**src/rtl/mmc1_serial_writer_pkg.sv**
```systemverilog
// Shared types and constants for the MMC1 serial register-load writer.
// Register selects, state encoding and the mapper address/data constants live here.
package mmc1_pkg;

  typedef enum logic [1:0] {
    CTRL = 2'd0,
    CHR0 = 2'd1,
    CHR1 = 2'd2,
    PRG  = 2'd3
  } mmc1_reg_e;

  typedef enum logic [2:0] {
    ST_IDLE,
    ST_RST_WR,
    ST_BIT_WR,
    ST_GAP,
    ST_DONE
  } state_e;

  localparam logic [15:0] MMC1_BASE       = 16'h8000;
  localparam logic [7:0]  MMC1_RESET_DATA = 8'h80;
  localparam logic [2:0]  MMC1_BITS       = 3'd5;

  // Bit 15 is always set; bits 14:13 select the mapper register.
  function automatic logic [15:0] reg_addr(input mmc1_reg_e r);
    return MMC1_BASE | {1'b0, r, 13'h0000};
  endfunction

endpackage

```
**src/rtl/mmc1_serial_writer_if.sv**
```systemverilog
// Request handshake plus the generated CPU-side bus of the MMC1 writer.
// The requester uses the master view; the writer itself uses the slave view.
interface mmc1_serial_writer_if;
  logic        req_valid;
  logic        req_ready;
  logic [1:0]  req_reg;
  logic [4:0]  req_data;
  logic        req_reset;
  logic        done;
  logic        m2;
  logic [15:0] cpu_addr;
  logic [7:0]  cpu_data;
  logic        cpu_rw;

  modport master (
    output req_valid, req_reg, req_data, req_reset,
    input  req_ready, done, m2, cpu_addr, cpu_data, cpu_rw
  );

  modport slave (
    input  req_valid, req_reg, req_data, req_reset,
    output req_ready, done, m2, cpu_addr, cpu_data, cpu_rw
  );
endinterface

```
**src/rtl/mmc1_serial_writer_m2_gen.sv**
```systemverilog
// Free-running M2 generator: low phase then high phase, M2_HALF clks each.
// cyc_start marks the clk where the count leaves 0, cyc_end the clk where m2 falls.
module m2_gen #(
  parameter int M2_HALF = 3
) (
  input  logic clk,
  input  logic rst_n,
  output logic m2,
  output logic cyc_start,
  output logic cyc_end
);

  localparam int PERIOD = 2 * M2_HALF;
  localparam int CW     = $clog2(PERIOD);

  logic [CW-1:0] cnt;
  logic [CW-1:0] cnt_d;

  assign cnt_d     = (cnt == CW'(PERIOD - 1)) ? '0 : cnt + CW'(1);
  assign cyc_start = (cnt == '0);
  assign cyc_end   = (cnt == CW'(PERIOD - 1));

  // m2 is registered from the next count so it is glitch-free yet always equals (cnt >= M2_HALF).
  always_ff @(posedge clk or negedge rst_n) begin
    if (!rst_n) begin
      cnt <= '0;
      m2  <= 1'b0;
    end else begin
      cnt <= cnt_d;
      m2  <= (cnt_d >= CW'(M2_HALF));
    end
  end

endmodule

```
**src/rtl/mmc1_serial_writer.sv**
```systemverilog
// Emits one MMC1 serial register load as NES CPU write cycles on an M2-timed bus:
// optional reset write, five LSB-first bit writes, GAP idle M2 cycles after each write.
module mmc1_serial_writer
  import mmc1_pkg::*;
#(
  parameter int          M2_HALF   = 3,
  parameter int          GAP       = 1,
  parameter logic [15:0] IDLE_ADDR = 16'h0000
) (
  input  logic                 clk,
  input  logic                 rst_n,
  mmc1_serial_writer_if.slave  bus
);

  localparam logic [2:0] GAP_LAST = 3'(GAP - 1);

  logic m2, cyc_start, cyc_end;

  m2_gen #(.M2_HALF(M2_HALF)) u_m2_gen (
    .clk       (clk),
    .rst_n     (rst_n),
    .m2        (m2),
    .cyc_start (cyc_start),
    .cyc_end   (cyc_end)
  );

  state_e      state, state_d;
  mmc1_reg_e   lreg, lreg_d;
  logic        lrst, lrst_d;
  logic [4:0]  shreg, shreg_d;
  logic [2:0]  bit_cnt, bit_cnt_d;
  logic [2:0]  gap_cnt, gap_cnt_d;
  logic        ready, ready_d;
  logic [15:0] addr, addr_d;
  logic [7:0]  data, data_d;
  logic        rw, rw_d;
  logic        start_bit, start_idle;

  always_comb begin
    // NOTE: every signal driven here gets a default first, so no path can infer a latch.
    state_d    = state;
    lreg_d     = lreg;
    lrst_d     = lrst;
    shreg_d    = shreg;
    bit_cnt_d  = bit_cnt;
    gap_cnt_d  = gap_cnt;
    ready_d    = ready;
    addr_d     = addr;
    data_d     = data;
    rw_d       = rw;
    start_bit  = 1'b0;
    start_idle = 1'b0;

    unique case (state)
      ST_IDLE: begin
        if (bus.req_valid && ready) begin
          ready_d   = 1'b0;
          lreg_d    = mmc1_reg_e'(bus.req_reg);
          lrst_d    = bus.req_reset;
          shreg_d   = bus.req_data;
          bit_cnt_d = '0;
        end else if (!ready && cyc_start) begin
          if (lrst) begin
            state_d = ST_RST_WR;
            addr_d  = MMC1_BASE;
            data_d  = MMC1_RESET_DATA;
            rw_d    = 1'b0;
          end else begin
            start_bit = 1'b1;
          end
        end
      end
      ST_RST_WR, ST_BIT_WR: begin
        if (cyc_start) begin
          state_d    = ST_GAP;
          gap_cnt_d  = GAP_LAST;
          start_idle = 1'b1;
        end
      end
      ST_GAP: begin
        // Bit writes begin on a cycle start; completion is flagged as the last idle cycle's m2 falls.
        if (cyc_start && gap_cnt != '0) begin
          gap_cnt_d = gap_cnt - 3'd1;
        end else if (cyc_start && bit_cnt != MMC1_BITS) begin
          start_bit = 1'b1;
        end else if (cyc_end && gap_cnt == '0 && bit_cnt == MMC1_BITS) begin
          state_d = ST_DONE;
        end
      end
      ST_DONE: begin
        state_d = ST_IDLE;
        ready_d = 1'b1;
      end
      default: state_d = ST_IDLE;
    endcase

    if (start_bit) begin
      state_d   = ST_BIT_WR;
      addr_d    = reg_addr(lreg);
      data_d    = {7'b0, shreg[0]};
      rw_d      = 1'b0;
      shreg_d   = shreg >> 1;
      bit_cnt_d = bit_cnt + 3'd1;
    end
    if (start_idle) begin
      addr_d = IDLE_ADDR;
      data_d = '0;
      rw_d   = 1'b1;
    end
  end

  // NOTE: state registers use non-blocking assignments so every flop samples pre-edge values.
  always_ff @(posedge clk or negedge rst_n) begin
    if (!rst_n) begin
      state   <= ST_IDLE;
      lreg    <= CTRL;
      lrst    <= 1'b0;
      shreg   <= '0;
      bit_cnt <= '0;
      gap_cnt <= '0;
      ready   <= 1'b1;
      addr    <= IDLE_ADDR;
      data    <= '0;
      rw      <= 1'b1;
    end else begin
      state   <= state_d;
      lreg    <= lreg_d;
      lrst    <= lrst_d;
      shreg   <= shreg_d;
      bit_cnt <= bit_cnt_d;
      gap_cnt <= gap_cnt_d;
      ready   <= ready_d;
      addr    <= addr_d;
      data    <= data_d;
      rw      <= rw_d;
    end
  end

  assign bus.req_ready = ready;
  assign bus.done      = (state == ST_DONE);
  assign bus.m2        = m2;
  assign bus.cpu_addr  = addr;
  assign bus.cpu_data  = data;
  assign bus.cpu_rw    = rw;

endmodule

```
**src/flat_wrapper.sv**
```systemverilog
// flat-port wrapper written by rule: the top's interface ports become plain ports
module mmc1_serial_writer_flat import mmc1_pkg::*;
#(
  parameter int          M2_HALF   = 3,
  parameter int          GAP       = 1,
  parameter logic [15:0] IDLE_ADDR = 16'h0000
)
  (clk, rst_n, bus_req_valid, bus_req_reg, bus_req_data, bus_req_reset, bus_req_ready, bus_done, bus_m2, bus_cpu_addr, bus_cpu_data, bus_cpu_rw);
  mmc1_serial_writer_if bus_i ();
  input  logic clk;
  input  logic rst_n;
  input wire logic [$bits(bus_i.req_valid)-1:0] bus_req_valid;
  input wire logic [$bits(bus_i.req_reg)-1:0] bus_req_reg;
  input wire logic [$bits(bus_i.req_data)-1:0] bus_req_data;
  input wire logic [$bits(bus_i.req_reset)-1:0] bus_req_reset;
  output wire logic [$bits(bus_i.req_ready)-1:0] bus_req_ready;
  output wire logic [$bits(bus_i.done)-1:0] bus_done;
  output wire logic [$bits(bus_i.m2)-1:0] bus_m2;
  output wire logic [$bits(bus_i.cpu_addr)-1:0] bus_cpu_addr;
  output wire logic [$bits(bus_i.cpu_data)-1:0] bus_cpu_data;
  output wire logic [$bits(bus_i.cpu_rw)-1:0] bus_cpu_rw;
  assign bus_i.req_valid = bus_req_valid;
  assign bus_i.req_reg = bus_req_reg;
  assign bus_i.req_data = bus_req_data;
  assign bus_i.req_reset = bus_req_reset;
  assign bus_req_ready = bus_i.req_ready;
  assign bus_done = bus_i.done;
  assign bus_m2 = bus_i.m2;
  assign bus_cpu_addr = bus_i.cpu_addr;
  assign bus_cpu_data = bus_i.cpu_data;
  assign bus_cpu_rw = bus_i.cpu_rw;
  mmc1_serial_writer #(.M2_HALF(M2_HALF), .GAP(GAP), .IDLE_ADDR(IDLE_ADDR)) u_core (.clk(clk), .rst_n(rst_n), .bus(bus_i));
endmodule
```
**config.mk**
```make
export PLATFORM = ihp-sg13g2
export DESIGN_NAME = mmc1_serial_writer_flat
export DESIGN_NICKNAME = d
export VERILOG_FILES = /design/src/rtl/mmc1_serial_writer_pkg.sv /design/src/rtl/mmc1_serial_writer_if.sv /design/src/rtl/mmc1_serial_writer_m2_gen.sv /design/src/rtl/mmc1_serial_writer.sv /design/src/flat_wrapper.sv
export SDC_FILE = /design/constraint.sdc
export NUM_CORES = 1
export LEC_CHECK = 0
export BUFFER_PORTS_ARGS = -buffer_cell sg13g2_buf_2
export CAP_MARGIN = 20
export CORE_UTILIZATION = 28
export DETAILED_ROUTE_END_ITERATION = 10
export MAX_ROUTING_LAYER = Metal4
export PLACE_DENSITY_LB_ADDON = 0.12
export SLEW_MARGIN = 0
export SYNTH_ARGS = -nofsm -noshare
export SYNTH_HDL_FRONTEND = slang
export SYNTH_SLANG_ARGS = --single-unit
```
**constraint.sdc**
```tcl
create_clock -name clk -period 1.8 [get_ports clk]
set_input_delay 0.27 -clock clk [delete_from_list [all_inputs] [get_ports clk]]
set_output_delay 0.27 -clock clk [all_outputs]
set_load 0.01 [all_outputs]
```
==> impl_metrics.xml, run 1 <==
<?xml version="1.0" encoding="UTF-8"?>
<metrics>
  <group name="status">
    <metric name="outcome" unit="">complete, no violations</metric>
  </group>
  <group name="worst_setup_path">
    <metric name="critical_path.reg2reg.startpoint" unit="">u_core.u_m2_gen.cnt[2]$_DFF_PN0_</metric>
    <metric name="endpoint_kind" unit="">flip-flop</metric>
    <metric name="path_common_cell" unit="">nand4_1</metric>
    <metric name="worstPathMaxFanout" unit="">7</metric>
    <metric name="crit_path_max_incr_delay" unit="ns">0.30</metric>
    <metric name="worstRegToRegCells" unit="">5</metric>
    <metric name="required" unit="ns">1.88</metric>
    <metric name="cpMaxStageDelayCell" unit="">nor4_2</metric>
    <metric name="cp_arrival" unit="ns">1.33</metric>
    <metric name="crit_path_start_kind" unit="">flip-flop</metric>
    <metric name="worstPathCellList" unit="">nor4_2 &gt; nand4_1 &gt; buf_1 &gt; nand4_1 &gt; nand3_1</metric>
    <metric name="cp-startpoint" unit="">u_core.u_m2_gen.cnt[2]$_DFF_PN0_</metric>
    <metric name="worst-setup-path-type" unit="">flip-flop to flip-flop</metric>
    <metric name="timing.reg2reg.setup_slack" unit="ns">0.54</metric>
  </group>
  <group name="cells_and_area">
    <metric name="area.growth.synth_to_final" unit="%">8.29</metric>
    <metric name="insertedDiodeCount" unit="">0</metric>
    <metric name="number_of_nets_in_the_final_layout" unit="">204</metric>
    <metric name="layout.cell_area.non_filler" unit="sq mm">0.00289</metric>
    <metric name="drive_gt1_frac" unit="">0.141</metric>
  </group>
  <group name="timing">
    <metric name="tightestPinTransition" unit="ns">0.294</metric>
    <metric name="timing_hold_violations_final" unit="">0</metric>
    <metric name="part_of_the_cycle_the_worst_path_needs" unit="">0.698</metric>
    <metric name="setup_skew" unit="ns">0.00721</metric>
    <metric name="number_of_max_fanout_violations_in_the_final_report" unit="">0</metric>
    <metric name="final.setup.tns" unit="ns">0</metric>
    <metric name="finalSetupViolations" unit="">0</metric>
    <metric name="fmax" unit="MHz">796</metric>
    <metric name="finalCriticalPeriod" unit="ns">1.26</metric>
    <metric name="slew_headroom" unit="">0.883</metric>
    <metric name="final-max-slew-violation-count" unit="">0</metric>
    <metric name="rsz_0062_raised_after_global_routing" unit="">no</metric>
  </group>
  <group name="drt">
    <metric name="dr_wl_metal3" unit="mm">2.45</metric>
    <metric name="routed_wl" unit="mm">5.09</metric>
    <metric name="drtAntennaViolNets" unit="">0</metric>
    <metric name="route.detailed.drc" unit="">0</metric>
    <metric name="detailedRoute.firstPassIterationCount" unit="">4</metric>
    <metric name="routed_via_density" unit="">5.90</metric>
    <metric name="drt_iter0_markers" unit="">65</metric>
    <metric name="routed-via-count" unit="">1126</metric>
    <metric name="metal4_length" unit="um">5</metric>
    <metric name="routed_wire_length_per_instance" unit="um">26.6</metric>
    <metric name="metal2_length" unit="mm">2.63</metric>
  </group>
  <group name="cts">
    <metric name="cts.htree.levels" unit="">2</metric>
    <metric name="path_clk_slew" unit="ns">0.05</metric>
    <metric name="clock_tree.buffer_depth" unit="">2</metric>
    <metric name="clock_tree_from_tritoncts" unit="">built</metric>
    <metric name="numCtsBuffers" unit="">5</metric>
    <metric name="cts.repair.resized" unit="">0</metric>
    <metric name="clk-insertion-delay-late" unit="ns">0.20</metric>
    <metric name="cts.sinks" unit="">28</metric>
    <metric name="cts_setup_buffers" unit="">0</metric>
    <metric name="cts_hold_repair.buffers" unit="">0</metric>
    <metric name="cts_root_buf" unit="">buf_4</metric>
  </group>
  <group name="global_routing">
    <metric name="grt_max_degree" unit="">9</metric>
    <metric name="first_global_vias" unit="">1265</metric>
    <metric name="grt_pass1_wl" unit="mm">8.23</metric>
    <metric name="grt_antenna_before_repair" unit="">0</metric>
    <metric name="gr-usage-all-layers" unit="">0.0585</metric>
    <metric name="grt_overflow" unit="">0</metric>
  </group>
  <group name="yosys">
    <metric name="syn-mean-instance-area" unit="sq um">16.2</metric>
    <metric name="netlist_instances" unit="">165</metric>
    <metric name="synth_top_area_cell" unit="">dfrbpq_1</metric>
    <metric name="post_synth_instance_area" unit="sq mm">0.00267</metric>
    <metric name="yosys-top-cells-area" unit="">dfrbpq_1 51%, buf_1 5.2%, o21ai_1 5.1%, nand2_1 4.1%, mux2_1 2.7%</metric>
    <metric name="synthTopCellsByCount" unit="">28 x dfrbpq_1, 19 x buf_1, 15 x nand2_1, 15 x o21ai_1, 8 x nor2_1</metric>
    <metric name="synth_cell_type_count" unit="">30</metric>
    <metric name="yosys_warnings" unit="">1</metric>
    <metric name="netlist.area_leader.share" unit="">0.514</metric>
    <metric name="yosysMostFrequentCell" unit="">dfrbpq_1</metric>
    <metric name="ys_ff_latch" unit="">28</metric>
    <metric name="synthFlopType" unit="">dfrbpq_1</metric>
    <metric name="share_of_the_yosys_chip_area_belonging_to_registers" unit="">0.514</metric>
  </group>
  <group name="pwr">
    <metric name="power_leakage" unit="nW">401</metric>
    <metric name="worst_ir_drop_vdd" unit="uV">4680</metric>
    <metric name="powerDensity" unit="mW/mm^2">544</metric>
  </group>
  <group name="floorplan">
    <metric name="die-width" unit="um">133</metric>
    <metric name="placementRows" unit="">25</metric>
    <metric name="floorplan.core_area" unit="sq mm">0.00916</metric>
    <metric name="floorplan.initialDensity" unit="">0.291</metric>
    <metric name="nWellTaps" unit="">0</metric>
    <metric name="area_enclosed_by_the_die_boundary" unit="sq mm">0.0176</metric>
    <metric name="floorplan.die.height" unit="um">133</metric>
    <metric name="top_level_ports" unit="">39</metric>
  </group>
  <group name="placement">
    <metric name="placedInstanceArea" unit="sq mm">0.00282</metric>
    <metric name="detailed_place_hpwl" unit="mm">3.99</metric>
    <metric name="buffer_ports.inserted" unit="">19</metric>
    <metric name="gp_congestion" unit="">0.696</metric>
  </group>
  <group name="hold_path">
    <metric name="hold_path.startpoint" unit="">bus_req_reset</metric>
    <metric name="hold_path.class" unit="">primary input to flip-flop</metric>
    <metric name="worst_hold_stages" unit="">3</metric>
  </group>
  <group name="flow_run">
    <metric name="reported_max_cap_violation_count" unit="">0</metric>
  </group>
</metrics>
-- per-layer routing --
metal / share of wire / up-vias / track usage
Metal1: - / 612 / -
Metal2: 0.52 / 512 / 0.0991
Metal3: 0.48 / 2 / 0.0721
Metal4: 0.00098 / 0 / 0
Metal5: 0 / - / -
-- layout by cell type (no fill, tap or decap) --
cell type  count
a21o_1         4
a21oi_1        6
a221oi_1       2
a22oi_1        5
and2_1         3
and3_1         2
and4_1         2
buf_1         10
buf_2         19
buf_4          5
dfrbpq_1      28
inv_1          7
mux2_1         4
nand2_1       15
nand2_2        1
nand2b_1       4
nand3_1        6
nand3b_1       2
nand4_1        6
nor2_1         8
nor2_2         1
nor2b_1        3
nor3_1         5
nor4_1         2
nor4_2         1
o21ai_1       15
or2_1          4
or3_1          2
tielo         19
-- critical path, delay by kind of cell (launching register included) --
family / cells / cell delay [ns]
AND/OR/NAND/NOR: 4 / 0.74
flip-flops: 1 / 0.23
buffers and inverters: 1 / 0.16
-- cell type report --
cell class / count / area (sq um)
Clock buffer: 5 / 72.6
Fill cell: 615 / 6270
Inverter: 7 / 38.1
Multi-Input combinational cell: 103 / 1030
Sequential cell: 28 / 1370
Tie cell: 19 / 138
Timing Repair Buffer: 29 / 245
-- per-stage QoR --
step                       util  total power [mW]  hold slack (ns)  setup WS [ns]  std cells
after CTS                 0.316              1.59            0.223          0.535        191
final                     0.316              1.57            0.229          0.543        191
after floorplan               -              1.26            0.269          0.768        183
after detailed placement  0.308              1.35            0.284          0.550        186
after global placement    0.308              1.35            0.292          0.578        186
after global routing      0.316              1.65            0.236          0.406        191
-- worst paths after layout --
| check | to |
|---|---|
| max | u_core.shreg[0]$_DFFE_PN0P_ |
| min | u_core.lrst$_DFFE_PN0P_ |
| max reg2reg | u_core.shreg[0]$_DFFE_PN0P_ |
| min reg2reg | u_core.bus.cpu_data[0]$_DFFE_PN0P_ |
| max in group asynchronous | u_core.bus.req_ready$_DFFE_PN1P_ |
| min in group asynchronous | u_core.shreg[1]$_DFFE_PN0P_ |
-- registers in the layout, summed over array words and instances (netlist names) --
register              flops
u_core.bit_cnt            3
u_core.bus.req_ready      1
u_core.gap_cnt            3
u_core.bus.cpu_data       2
u_core.lrst               1
u_core.bus.cpu_addr       3
u_core.lreg               2
u_core.bus.cpu_rw         1
u_core.shreg              5
u_core.u_m2_gen.m2        1
u_core.state              3
u_core.u_m2_gen.cnt       3
-- cell families after synthesis --
group                  Yosys count  synth area share
AO/OA/AOI/OAI                   32             0.122
buffers and inverters           33            0.0992
flip-flops                      28             0.514
multiplexers                     4            0.0272
other                            1           0.00272
AND/OR/NAND/NOR                 67             0.236
-- where the power goes --
part,total (mW),internal (mW),switching [mW]
clock network,0.232,0.103,0.129
registers,1.07,1.01,0.0661
logic,0.266,0.128,0.138
(Power assumes the default switching activity.)
==> run 2: changes to the inputs <==
- clock period: 1.8 -> 1.2 ns (I/O delays scaled with it)
==> run 2 against run 1 <==
Effect of this change:
- final area increased by 4.3%
- first-iteration DRC count increased by 11%
- critical path depth increased by 1
- register-to-register slack got worse by 0.46 ns
- sequential share of layout area decreased by 1.9 points
- wire length increased by 4.3%
- power increased by 52%
- die area unchanged
- flip-flop and latch count unchanged
- clock skew decreased by 0.0041 ns
- hold slack got worse by 0.082 ns
- combinational power increased by 61%
==> impl_metrics.xml, run 2 (same netlist as run 1, synthesis figures left out) <==
<?xml version="1.0" encoding="UTF-8"?>
<metrics>
  <group name="drt">
    <metric name="routed-via-count" unit="">1185</metric>
    <metric name="drtAntennaViolNets" unit="">0</metric>
    <metric name="routed_via_density" unit="">5.75</metric>
    <metric name="routed_wire_length_per_instance" unit="um">25.7</metric>
    <metric name="route.detailed.drc" unit="">0</metric>
    <metric name="drt_iter0_markers" unit="">72</metric>
    <metric name="routed_wl" unit="mm">5.30</metric>
    <metric name="detailedRoute.firstPassIterationCount" unit="">4</metric>
  </group>
  <group name="cts">
    <metric name="cts.htree.levels" unit="">2</metric>
    <metric name="clk-insertion-delay-late" unit="ns">0.19</metric>
    <metric name="clock_tree.buffer_depth" unit="">2</metric>
    <metric name="cts_root_buf" unit="">buf_4</metric>
    <metric name="cts.sinks" unit="">28</metric>
    <metric name="numCtsBuffers" unit="">5</metric>
    <metric name="clock_tree_from_tritoncts" unit="">built</metric>
    <metric name="path_clk_slew" unit="ns">0.05</metric>
  </group>
  <group name="floorplan">
    <metric name="floorplan.initialDensity" unit="">0.291</metric>
    <metric name="die-width" unit="um">133</metric>
    <metric name="nWellTaps" unit="">0</metric>
    <metric name="placementRows" unit="">25</metric>
    <metric name="floorplan.core_area" unit="sq mm">0.00916</metric>
    <metric name="floorplan.die.height" unit="um">133</metric>
    <metric name="top_level_ports" unit="">39</metric>
    <metric name="area_enclosed_by_the_die_boundary" unit="sq mm">0.0176</metric>
  </group>
  <group name="placement">
    <metric name="buffer_ports.inserted" unit="">19</metric>
    <metric name="detailed_place_hpwl" unit="mm">4.20</metric>
    <metric name="gp_congestion" unit="">0.702</metric>
  </group>
  <group name="cells_and_area">
    <metric name="area.growth.synth_to_final" unit="%">12.9</metric>
    <metric name="multiInputGateArea" unit="sq mm">0.00103</metric>
    <metric name="drive_gt1_frac" unit="">0.155</metric>
    <metric name="sequential_cell_area" unit="sq mm">0.00137</metric>
    <metric name="insertedDiodeCount" unit="">0</metric>
    <metric name="layout.cells.most_common" unit="">dfrbpq_1</metric>
    <metric name="largest_register_by_flop_count" unit="">u_core.shreg</metric>
    <metric name="final.fill_count" unit="">622</metric>
    <metric name="number_of_nets_in_the_final_layout" unit="">219</metric>
    <metric name="postLayoutCoreUtil" unit="">0.329</metric>
    <metric name="highest_count_cells_in_the_layout_ignoring_fill_and_taps" unit="">27 x dfrbpq_1, 22 x buf_2, 22 x buf_1</metric>
    <metric name="number_of_flip_flops_under_the_largest_register_name" unit="">5</metric>
  </group>
  <group name="pwr">
    <metric name="power_leakage" unit="nW">393</metric>
    <metric name="powerDensity" unit="mW/mm^2">792</metric>
    <metric name="worst_ir_drop_vdd" unit="uV">4570</metric>
  </group>
  <group name="timing">
    <metric name="slew_headroom" unit="">0.899</metric>
    <metric name="finalSetupViolations" unit="">0</metric>
    <metric name="number_of_max_fanout_violations_in_the_final_report" unit="">0</metric>
    <metric name="final-max-slew-violation-count" unit="">0</metric>
    <metric name="part_of_the_cycle_the_worst_path_needs" unit="">0.934</metric>
    <metric name="fmax" unit="MHz">892</metric>
    <metric name="rsz_0062_raised_after_global_routing" unit="">no</metric>
    <metric name="setup_skew" unit="ns">0.00313</metric>
    <metric name="finalCriticalPeriod" unit="ns">1.12</metric>
    <metric name="final.setup.tns" unit="ns">0</metric>
    <metric name="timing_hold_violations_final" unit="">0</metric>
    <metric name="tightestPinTransition" unit="ns">0.253</metric>
  </group>
  <group name="global_routing">
    <metric name="grt_pass1_wl" unit="mm">8.34</metric>
    <metric name="gr-usage-all-layers" unit="">0.0600</metric>
    <metric name="grt_max_degree" unit="">9</metric>
    <metric name="grt_antenna_before_repair" unit="">0</metric>
    <metric name="first_global_vias" unit="">1313</metric>
    <metric name="grt_overflow" unit="">0</metric>
  </group>
  <group name="worst_setup_path">
    <metric name="cpMaxStageDelayCell" unit="">nor4_2</metric>
    <metric name="crit_path_start_kind" unit="">flip-flop</metric>
    <metric name="worst-setup-path-type" unit="">flip-flop to flip-flop</metric>
    <metric name="worstRegToRegCells" unit="">6</metric>
    <metric name="endpoint_kind" unit="">flip-flop</metric>
    <metric name="crit_path_max_incr_delay" unit="ns">0.20</metric>
    <metric name="cp_arrival" unit="ns">1.20</metric>
    <metric name="worstPathMaxFanout" unit="">5</metric>
    <metric name="worstPathCellList" unit="">nor4_2 &gt; buf_2 &gt; and4_1 &gt; buf_1 &gt; o21ai_1 &gt; nand3_1</metric>
    <metric name="required" unit="ns">1.28</metric>
    <metric name="timing.reg2reg.setup_slack" unit="ns">0.08</metric>
  </group>
  <group name="status">
    <metric name="outcome" unit="">complete, no violations</metric>
  </group>
  <group name="hold_path">
    <metric name="hold_path.class" unit="">primary input to flip-flop</metric>
    <metric name="worst_hold_stages" unit="">3</metric>
  </group>
  <group name="flow_run">
    <metric name="reported_max_cap_violation_count" unit="">0</metric>
  </group>
</metrics>
run 2: timing repair:
item | CTS | global route
hold buffers | 0 | 0
endpoints found under the setup margin | 0 | 9
gates resized for setup | 0 | 4
setup buffers | 0 | 1
run 2: final cells by class:
class | instances | area share
Clock buffer | 5 | 0.0241
Inverter | 7 | 0.0126
Multi-Input combinational cell | 103 | 0.343
Sequential cell | 28 | 0.455
Tie cell | 19 | 0.0457
Timing Repair Buffer | 44 | 0.119
run 2: critical path: cells and delay by family, from the launching register on:
kind,cells,cell delay [ns]
AO/OA/AOI/OAI,1,0.09
buffers and inverters,2,0.29
flip-flops,1,0.19
AND/OR/NAND/NOR,3,0.42
run 2: report_power, final:
| group | switching (mW) | internal, mW |
|---|---|---|
| clock network | 0.198 | 0.155 |
| registers | 0.0930 | 1.51 |
| logic | 0.220 | 0.208 |
run 2: path summary, 6_finish.rpt:
check	startpoint	endpoint
worst max-delay path	u_core.u_m2_gen.cnt[1]$_DFF_PN0_	u_core.shreg[3]$_DFFE_PN0P_
worst min-delay path	bus_req_reset	u_core.lrst$_DFFE_PN0P_
worst max register to register	u_core.u_m2_gen.cnt[1]$_DFF_PN0_	u_core.shreg[3]$_DFFE_PN0P_
worst min register to register	u_core.lreg[0]$_DFFE_PN0P_	u_core.bus.cpu_addr[13]$_DFFE_PN0P_
max in group asynchronous	rst_n	u_core.bit_cnt[1]$_DFFE_PN0P_
min in group asynchronous	rst_n	u_core.bus.cpu_addr[13]$_DFFE_PN0P_
run 2: per-layer routing:
metal   wire length, um  vias to the layer above  share of wire  GRT usage
Metal5                0                        -              0          -
Metal4               18                        0         0.0034          0
Metal3             2420                        8           0.46     0.0715
Metal2             2860                      536           0.54      0.105
Metal1                -                      641              -          -
run 2: stage by stage:
step           instance area, sq um  hold slack, ns  setup slack, ns  total power, mW  std cells
2_1_floorplan                  2800           0.269            0.168             1.88        183
5_1_grt                        3020           0.143           0.0241             2.51        206
6_report                       3020           0.147           0.0790             2.39        206
3_5_place_dp                   2920           0.288           0.0611             2.05        200
4_1_cts                        3000           0.143           0.0439             2.40        205
3_3_place_gp                   2920           0.284           0.0730             2.04        200
